$ cat src/rtl/pc_fetch.sv
// ---------------------------------------------------------------------------
// pc_fetch -- instruction-fetch program counter with an optional branch
// target buffer (BTB) for next-PC prediction.
//
// Optional feature macro: PC_BTB_EN
//   defined   : a direct-mapped BTB (2^BTB_IDX_W entries) with 2-bit
//               saturating counters is built and drives PredTaken.
//   undefined : no BTB storage, PredTaken is tied low and the branch
//               update inputs are ignored.
//
// Parameters
//   RESET_PC   PC value loaded on reset (low two bits are dropped)
//   BTB_IDX_W  BTB index width
//
// Ports
//   clk        single clock, all state updates on its rising edge
//   rst        synchronous active-high reset
//   PCWr       PC write enable (0 = hold the PC)
//   NPCSrc     redirect request, 1 = load NPC
//   NPC        redirect target from ID
//   BrUpdate   one-cycle pulse: a branch in ID has resolved
//   BrPC       PC of the resolved branch
//   BrTaken    resolved direction (1 = taken)
//   BrTarget   resolved taken-target
//   PC         current fetch address (registered)
//   PCPLUS4    PC + 4 (combinational, wraps modulo 2^32)
//   PredTaken  BTB predicts the current PC is a taken branch
// ---------------------------------------------------------------------------
module pc_fetch #(
  parameter logic [31:0] RESET_PC  = 32'h0000_3000,
  parameter int          BTB_IDX_W = 4
) (
  input  logic        clk,
  input  logic        rst,
  input  logic        PCWr,
  input  logic        NPCSrc,
  input  logic [31:0] NPC,
  input  logic        BrUpdate,
  input  logic [31:0] BrPC,
  input  logic        BrTaken,
  input  logic [31:0] BrTarget,
  output logic [31:0] PC,
  output logic [31:0] PCPLUS4,
  output logic        PredTaken
);

  // Only word-aligned addresses are stored; bits [1:0] are implicitly zero.
  logic [31:2] pc_reg;
  logic [31:2] pc_next;

  // Prediction for the current PC (tied off when the BTB is not built).
  logic        pred_taken;
  logic [31:2] pred_target;

  assign PC        = {pc_reg, 2'b00};
  assign PCPLUS4   = PC + 32'd4;
  assign PredTaken = pred_taken;

`ifdef PC_BTB_EN
  localparam int BTB_N = 1 << BTB_IDX_W;
  localparam int TAG_W = 30 - BTB_IDX_W;

  // Lookup uses the current fetch PC, update uses the resolved branch PC.
  logic [BTB_IDX_W-1:0] lu_idx;
  logic [TAG_W-1:0]     lu_tag;
  logic [BTB_IDX_W-1:0] br_idx;
  logic [TAG_W-1:0]     br_tag;

  assign lu_idx = pc_reg[BTB_IDX_W+1:2];
  assign lu_tag = pc_reg[31:BTB_IDX_W+2];
  assign br_idx = BrPC[BTB_IDX_W+1:2];
  assign br_tag = BrPC[31:BTB_IDX_W+2];

  // Read-side views of every entry, each element driven by its own entry.
  logic [BTB_N-1:0] valid_vec;
  logic [TAG_W-1:0] tag_arr    [BTB_N];
  logic [31:2]      target_arr [BTB_N];
  logic [1:0]       ctr_arr    [BTB_N];

  genvar gi;
  generate
    for (gi = 0; gi < BTB_N; gi++) begin : g_entry
      logic             valid_reg;
      logic [TAG_W-1:0] tag_reg;
      logic [31:2]      target_reg;
      logic [1:0]       ctr_reg;
      logic             sel;
      logic             upd_hit;

      assign sel     = BrUpdate && (br_idx == BTB_IDX_W'(gi));
      assign upd_hit = valid_reg && (tag_reg == br_tag);

      // Valid and counter are reset; tag/target are don't-care while the
      // entry is invalid, so they carry no reset.
      always_ff @(posedge clk) begin
        if (rst) begin
          valid_reg <= 1'b0;
          ctr_reg   <= 2'b01;
        end else if (sel) begin
          if (upd_hit) begin
            if (BrTaken) begin
              if (ctr_reg != 2'b11) begin
                ctr_reg <= ctr_reg + 2'b01;
              end
              target_reg <= BrTarget[31:2];
            end else if (ctr_reg != 2'b00) begin
              ctr_reg <= ctr_reg - 2'b01;
            end
          end else if (BrTaken) begin
            // Miss on a taken branch: allocate, evicting any prior occupant,
            // starting weakly taken so the next fetch predicts it.
            valid_reg  <= 1'b1;
            tag_reg    <= br_tag;
            target_reg <= BrTarget[31:2];
            ctr_reg    <= 2'b10;
          end
        end
      end

      assign valid_vec[gi]  = valid_reg;
      assign tag_arr[gi]    = tag_reg;
      assign target_arr[gi] = target_reg;
      assign ctr_arr[gi]    = ctr_reg;
    end
  endgenerate

  // Reads see the registered contents, so an update in this cycle only
  // becomes visible to lookups from the next cycle on.
  assign pred_taken  = valid_vec[lu_idx] && (tag_arr[lu_idx] == lu_tag)
                       && ctr_arr[lu_idx][1];
  assign pred_target = target_arr[lu_idx];

  // Byte-offset bits are forced to zero and therefore never read.
  logic unused_low_bits;
  assign unused_low_bits = ^{NPC[1:0], BrPC[1:0], BrTarget[1:0]};
`else
  assign pred_taken  = 1'b0;
  assign pred_target = '0;

  // Branch resolution has no effect without a BTB.
  logic unused_branch_inputs;
  assign unused_branch_inputs = ^{NPC[1:0], BrUpdate, BrPC, BrTaken, BrTarget};
`endif

  // Next-PC priority: hold > redirect > prediction > sequential.
  always_comb begin
    pc_next = pc_reg;
    if (!PCWr) begin
      pc_next = pc_reg;
    end else if (NPCSrc) begin
      pc_next = NPC[31:2];
    end else if (pred_taken) begin
      pc_next = pred_target;
    end else begin
      pc_next = PCPLUS4[31:2];
    end
  end

  always_ff @(posedge clk) begin
    if (rst) begin
      pc_reg <= RESET_PC[31:2];
    end else begin
      pc_reg <= pc_next;
    end
  end

endmodule

$ cat config.mk
export PLATFORM = asap7
export DESIGN_NAME = pc_fetch
export DESIGN_NICKNAME = d
export VERILOG_FILES = /design/src/rtl/pc_fetch.sv
export SDC_FILE = /design/constraint.sdc
export NUM_CORES = 1
export LEC_CHECK = 0
export BUFFER_PORTS_ARGS = -buffer_cell BUFx2_ASAP7_75t_R
export CORE_ASPECT_RATIO = 0.75
export CORE_UTILIZATION = 49
export CORNER = BC
export CTS_BUF_LIST = BUFx4_ASAP7_75t_R BUFx8_ASAP7_75t_R BUFx16f_ASAP7_75t_R
export DETAILED_ROUTE_END_ITERATION = 16
export PLACE_DENSITY_LB_ADDON = 0.05
export SLEW_MARGIN = 20
export SYNTH_ARGS = -nofsm -noshare
export SYNTH_HDL_FRONTEND = slang
export SYNTH_SLANG_ARGS = --single-unit
$ cat constraint.sdc
# times in ps, capacitances in fF
create_clock -name clk -period 605 [get_ports clk]
set_clock_uncertainty 15 [all_clocks]
set_input_delay 30.25 -clock clk [delete_from_list [all_inputs] [get_ports clk]]
set_output_delay 30.25 -clock clk [all_outputs]
set_load 2 [all_outputs]
==> results of run 1 <==
[cell usage in the layout, fill, tap and decap left out, types with 2 or more instances in the layout]
| cell type | count |
|---|---|
| NAND2x1 | 14 |
| BUFx4 | 6 |
| DFFHQNx1 | 30 |
| AND2x2 | 17 |
| AO21x1 | 35 |
| AND3x1 | 11 |
| AOI211x1 | 5 |
| OR5x1 | 3 |
| TIELOx1 | 5 |
| AOI221x1 | 4 |
| AOI22x1 | 2 |
| XNOR2x2 | 16 |
| AO22x1 | 3 |
| AOI21x1 | 14 |
| OR3x1 | 13 |
| OR3x2 | 2 |
| OA211x2 | 5 |
| AO221x1 | 3 |
| BUFx2 | 106 |
| NOR2x1 | 14 |
| AND4x1 | 4 |
| OAI21x1 | 6 |
| NOR3x1 | 2 |
| OR2x2 | 4 |
| AO32x1 | 4 |
| OR4x1 | 7 |
| INVx1 | 34 |
| OA21x2 | 12 |
[synth_stat cells (all sizes together), types with 5 or more instances]
cell type | number | share of area [%]
AND2 | 17 | 4.3
AND3 | 11 | 2.8
AO21 | 36 | 9.1
AOI21 | 14 | 4.7
AOI211 | 5 | 2.5
BUF | 29 | 6.7
DFFHQN | 30 | 25
INV | 34 | 4.3
NAND2 | 14 | 3.5
NOR2 | 15 | 3.9
OA21 | 12 | 3.5
OA211 | 5 | 1.7
OAI21 | 6 | 2.0
OR3 | 15 | 3.8
OR4 | 8 | 2.4
XNOR2 | 16 | 7.4
[per-layer routing]
| layer | up-vias | GRT usage (%) | share of wire (%) |
|---|---|---|---|
| M3 | 225 | 16.1 | 43 |
| M2 | 1623 | 20.3 | 38 |
| M6 | 0 | 0 | 0 |
| M1 | 1201 | - | - |
| M4 | 61 | 4.02 | 13 |
| M7 | - | 0 | 0 |
| M5 | 0 | 3.25 | 5.3 |
[cells by family (layout without fill, tap and decap cells)]
| logic type | after synthesis | in the layout | share of synthesized area, % |
|---|---|---|---|
| AOI/OAI and AO/OA | 95 | 95 | 30.8 |
| and+or+nand+nor | 94 | 94 | 25.2 |
| buffers and inverters | 63 | 148 | 11.0 |
| DFF | 30 | 30 | 25.1 |
| xor gates and xnor gates | 17 | 17 | 7.81 |
| other | 1 | 5 | 0.125 |
[metrics by stage]
step | cells | hold slack [ps] | utilization, %
after floorplan | 304 | 16.9 | -
after global routing | 441 | 0.0194 | 63.1
after global placement | 420 | 30.6 | 60.4
after detailed placement | 420 | 30.9 | 60.4
final | 441 | 0.00226 | 63.1
after CTS | 441 | 0.0851 | 63.1
[layout make-up]
class                      count  area [um2]  area share [%]
clock inverter                 1      0.0583           0.136
multi-input combinational    206        22.3            52.0
sequential                    30        8.75            20.4
timing repair buffer         106        7.73            18.1
tie                            5       0.219           0.511
clock buffer                   7       0.787            1.84
inverter                      34        1.49            3.47
tap                           52        1.52            3.54
[critical path, stage by stage (launching register included)]
cell	delay [ps]
DFFHQNx1	56
OR4x2	49
NOR2x2	22
NAND3x1	37
OR3x2	40
AND2x2	18
BUFx2	15
[power by group through the flow]
| stage | clock [mW] | combinational, mW | sequential, mW |
|---|---|---|---|
| after detailed placement | 0 | 0.0565 | 0.0898 |
| after CTS | 0.0586 | 0.0585 | 0.0875 |
| after global routing | 0.0608 | 0.0609 | 0.0879 |
| final | 0.0580 | 0.0582 | 0.0876 |
| after global placement | 0 | 0.0562 | 0.0898 |
| after floorplan | 0 | 0.0432 | 0.0873 |
[repair_timing]
action | in CTS | in global routing
setup buffers | 0 | 0
resized for setup | 0 | 0
endpoints found under the hold margin | 12 | 0
endpoints found under the setup margin | 0 | 0
hold buffers | 13 | 0
[final timing paths]
path	startpoint	endpoint	slack (ps)	cells after the start
min	NPC[6]	pc_reg[6]$_SDFFE_PP0P_	0.002	4
max	pc_reg[2]$_SDFFE_PP0P_	PCPLUS4[28]	277	6
max reg2reg	pc_reg[2]$_SDFFE_PP0P_	pc_reg[29]$_SDFFE_PP0P_	338	6
min reg2reg	pc_reg[23]$_SDFFE_PP0P_	pc_reg[23]$_SDFFE_PP0P_	31	1
==> summary.txt, run 1 <==
Outcome
  • Status: finished, final reports clean

Place
  • Routability congestion estimate from global placement: 0.567
  • Dpl hpwl: 586 um
  • Placed inst area: 41.0 um2
  • Port bufs: 93
  • Dpl ws: 298 ps

Timing
  • Fin. Hold Viols: 0
  • Final setup viols: 0
  • Final period util: 54.3%
  • Max-slew violations: 0
  • F_max: 3050 MHz
  • Max-slew headroom: 38.4%
  • Fin crit period: 328 ps
  • Fin Setup TNS: 0 ps
  • RSZ-0062 raised after global routing: false
  • Final setup margin: 277 ps
  • Worst-Margin Slew: 197 ps

Floorplanning
  • DIE HEIGHT: 9.31 um
  • Top-level I/O count: 167
  • Die area: 109 um2
  • Number of cell rows: 26
  • Die W: 11.7 um
  • Initial Util: 51.4%
  • Core area: 67.9 um2

Synth
  • Ys async rst share: 0%
  • Synth Register Bits: 30
  • Syn_area_per_cell: 0.116 um2
  • Cell Area, Synth: 34.9 um2
  • Top FF cell, synth: DFFHQNx1
  • Synth warn: 1
  • Post-Syn Instances: 300
  • Post-synthesis sequential area ratio: 25.1%
  • Synth unique cells: 35

Route
  • WL M4: 104 um
  • DRT iter0 DRCs: 79
  • DRT M2 WL: 312 um
  • M3 wire length: 351 um
  • Total iterations of the first detailed-routing run: 4
  • Post-DR wirelength/cell: 1.84 um
  • Final ANT Viol Nets: 0
  • DRC viols: 0
  • Drt total wl: 811 um
  • Number of vias per cell: 7.05
  • Vias: 3,110

Layout
  • Max FFs per register: 30
  • ANT cells: 0
  • Layout area overhead: 22.7%
  • Fin area: 42.8 um2
  • Ratio of cells with drive above 1 in the final layout: 44.7%
  • Fin nets: 490
  • Fill cell count: 442

Clock tree
  • Clk Latency, worst-skew pair: 41 ps
  • CTS tree: done
  • Total CTS buffers: 5
  • CTS Sinks: 30
  • H-tree depth: 2
  • CTS max path bufs: 2
  • Reg clk slew, reported paths: 16 ps
  • Clock tree root driver cell: BUFx4

Critical path
  • Crit path max fanout: 13
  • WS Path Type: reg -> out
  • Startpoint Class: register
  • Critical path capture point type: primary output
  • WP data required: 560 ps
  • Worst EP arrival: 283 ps

Power and ir drop
  • Sw Share: 30.4%
  • Leak: 25.2 nW
  • Combinational power share: 28.6%
  • PD cells: 4760 mW/mm2
  • Switch Pwr: 0.0619 mW
  • Internal: 0.142 mW
  • Final Total Pwr: 0.204 mW
  • Clock network power share: 28.5%
  • Seq pwr share: 43.0%
  • Worst vdd ir: 1450 uV

Global route
  • Largest net degree at the start of global routing: 47
  • GRT Residual Overflow: 0
  • Vias in the first global route: 2,867
  • Tot GR Track Use: 8.92%
  • Global-route wire length before repair: 1280 um

Worst hold path
  • Worst Hold Class: in -> reg

Run
  • Number of max-cap violations: 0
No activity file was read; power rests on OpenSTA's default activity.
==> inputs of run 2 (changes only) <==
--- a/config.mk
+++ b/config.mk
@@ -5,9 +5,10 @@
 export SDC_FILE = /design/constraint.sdc
 export NUM_CORES = 1
 export LEC_CHECK = 0
+export ABC_AREA = 1
 export BUFFER_PORTS_ARGS = -buffer_cell BUFx2_ASAP7_75t_R
 export CORE_ASPECT_RATIO = 0.75
-export CORE_UTILIZATION = 49
+export CORE_UTILIZATION = 47
 export CORNER = BC
 export CTS_BUF_LIST = BUFx4_ASAP7_75t_R BUFx8_ASAP7_75t_R BUFx16f_ASAP7_75t_R
 export DETAILED_ROUTE_END_ITERATION = 16
==> constraint.sdc (replaced) <==
# times in ps, capacitances in fF
create_clock -name clk -period 320 [get_ports clk]
set_clock_uncertainty 15 [all_clocks]
set_input_delay 16 -clock clk [delete_from_list [all_inputs] [get_ports clk]]
set_output_delay 16 -clock clk [all_outputs]
set_load 2 [all_outputs]
==> summary.txt, run 2 <==
Layout
  • Fin area: 50.3 um2
  • Max FFs per register: 30
  • ANT cells: 0
  • Commonest non-fill, non-tap cell in the layout: BUFx2
  • Ratio of cells with drive above 1 in the final layout: 49.8%
  • Commonest non-fill, non-tap cells in the layout: BUFx2, NOR2x1, NAND2x1, INVx1, AO21x1
  • Fin nets: 585
  • Layout area overhead: 31.8%
  • Non-Filler Instances: 538
  • Finished Core Util: 64.2%

Floorplanning
  • Top-level I/O count: 167
  • Core area: 78.4 um2
  • Die W: 12.4 um
  • Number of cell rows: 28
  • Initial Util: 48.7%
  • DIE HEIGHT: 9.80 um
  • Die area: 122 um2

Synth
  • Synth unique cells: 22
  • Syn_area_per_cell: 0.113 um2
  • Area contributors post-synth: DFFHQNx1, NOR2x1, NAND2x1
  • Post-Syn Instances: 339
  • Ys async rst share: 0%
  • Top FF cell, synth: DFFHQNx1
  • Synth Register Bits: 30
  • Post-synthesis sequential area ratio: 22.9%
  • Cell Area, Synth: 38.1 um2
  • Most common cell in the netlist: NOR2x1
  • Synth warn: 1
  • Post-synth top area share: 22.9%
  • Commonest cells post-synth: NOR2x1, NAND2x1, INVx1, AO21x1, DFFHQNx1
  • Synth area leader: DFFHQNx1

Critical path
  • Crit path max fanout: 5
  • WP data required: 289 ps
  • WS Path Type: reg -> out
  • Critical path capture point type: primary output
  • Worst EP arrival: 232 ps
  • Startpoint Class: register
  • Worst r2r src: pc_reg[2]$_SDFFE_PP0P_
  • Worst Setup SP: pc_reg[2]$_SDFFE_PP0P_

Route
  • Total iterations of the first detailed-routing run: 2
  • Drt total wl: 920 um
  • Number of vias per cell: 6.35
  • Final ANT Viol Nets: 0
  • DRC viols: 0
  • DRT M2 WL: 393 um
  • WL M4: 104 um
  • Vias: 3,415
  • DRT iter0 DRCs: 24
  • M3 wire length: 389 um
  • Post-DR wirelength/cell: 1.71 um

Global route
  • GRT Residual Overflow: 0
  • Vias in the first global route: 3,284
  • Global-route wire length before repair: 1490 um
  • Largest net degree at the start of global routing: 32
  • Tot GR Track Use: 9.35%

Timing
  • Final setup viols: 0
  • Fin. Hold Viols: 0
  • Max-slew violations: 0
  • Worst-Margin Slew: 179 ps
  • Max-slew headroom: 44.2%
  • Fin crit period: 263 ps
  • Fin Setup TNS: 0 ps
  • Final period util: 82.1%
  • F_max: 3810 MHz
  • Hold_ws: 0.0639 ps
  • RSZ-0062 raised after global routing: false

Place
  • Port bufs: 93
  • Routability congestion estimate from global placement: 0.565
  • Inst Count DP: 477
  • Dpl hpwl: 701 um
  • Placed inst area: 45.6 um2

Clock tree
  • Total CTS buffers: 5
  • CTS max path bufs: 2
  • Clock tree root driver cell: BUFx4
  • Clk Latency, worst-skew pair: 40 ps
  • CTS Sinks: 30
  • Post-cts gate resize count: 0
  • CTS tree: done
  • H-tree depth: 2
  • Reg clk slew, reported paths: 14 ps

Power and ir drop
  • Seq pwr share: 40.6%
  • Sw Share: 32.1%
  • Switch Pwr: 0.131 mW
  • Worst vdd ir: 2750 uV
  • Clock network power share: 24.4%
  • Internal: 0.277 mW
  • Leak: 29.7 nW
  • PD cells: 8110 mW/mm2
  • Combinational power share: 35.0%

Run
  • Number of max-cap violations: 0

Worst hold path
  • Worst Hold Class: in -> reg
  • Hold Crit Start: NPC[18]

Outcome
  • Status: finished, final reports clean
run 2: changes by cell type in the layout (fill, tap and decap cells not counted), sizes merged, moves of 15 or more:
cell / before / now
BUF: 113 / 159
OR3: 15 / 0
XOR2: 1 / 22
NAND2: 14 / 48
XNOR2: 16 / 0
NOR2: 15 / 58
run 2: cells by family after synthesis:
group	Yosys count	share of synthesized area, %
DFF	30	22.9
buffers and inverters	63	9.17
xor gates and xnor gates	22	9.25
other	1	0.115
and+or+nand+nor	130	33.3
AOI/OAI and AO/OA	93	25.3
run 2: repair_timing:
action / in CTS / in global routing
endpoints found under the setup margin: 0 / 0
setup buffers: 0 / 0
hold buffers: 55 / 0
hold endpoints to repair: 25 / 0
run 2: power by group through the flow:
| stage | combinational, mW | sequential, mW | clock (mW) |
|---|---|---|---|
| 4_1_cts | 0.143 | 0.165 | 0.0993 |
| 2_1_floorplan | 0.0935 | 0.169 | 0 |
| 6_report | 0.143 | 0.165 | 0.0995 |
| 3_5_place_dp | 0.128 | 0.170 | 0 |
| 5_1_grt | 0.149 | 0.166 | 0.103 |
| 3_3_place_gp | 0.127 | 0.170 | 0 |
run 2: critical path, stage by stage (launching register included):
cell and delay (ps):
DFFHQNx1 54, NOR2x2 20, NAND2x2 20, NOR2x1 16, NAND2x1 22, NOR2x1 15
XOR2x2 28, BUFx2 16
run 2: area by class of cell:
cell class / instances / area (um2)
fill: 499 / 28.1
multi-input combinational: 245 / 25.9
timing repair buffer: 153 / 11.2
sequential: 30 / 8.75
inverter: 43 / 1.92
tap: 56 / 1.63
clock buffer: 6 / 0.685
tie: 5 / 0.219
run 2: worst paths after layout:
| path | end | slack (ps) | depth (start not counted) |
|---|---|---|---|
| max | PCPLUS4[31] | 57 | 7 |
| max reg2reg | pc_reg[31]$_SDFFE_PP0P_ | 89 | 9 |
| min reg2reg | pc_reg[7]$_SDFFE_PP0P_ | 39 | 2 |
| min | pc_reg[18]$_SDFFE_PP0P_ | 0.06 | 4 |
run 2: through the flow:
| step | total power, mW | setup WS (ps) |
|---|---|---|
| 2_1_floorplan | 0.262 | 107 |
| 3_3_place_gp | 0.297 | 102 |
| 3_5_place_dp | 0.297 | 102 |
| 4_1_cts | 0.408 | 57.2 |
| 5_1_grt | 0.418 | 51.0 |
| 6_report | 0.408 | 57.3 |
run 2: layer usage:
| metal | vias up | track usage (%) | share of wire, % |
|---|---|---|---|
| M1 | 1339 | - | - |
| M2 | 1821 | 22.8 | 43 |
| M3 | 204 | 16.4 | 42 |
| M4 | 51 | 4.21 | 11 |
| M5 | 0 | 2.41 | 3.6 |
| M6 | 0 | 0 | 0 |
| M7 | - | 0 | 0 |
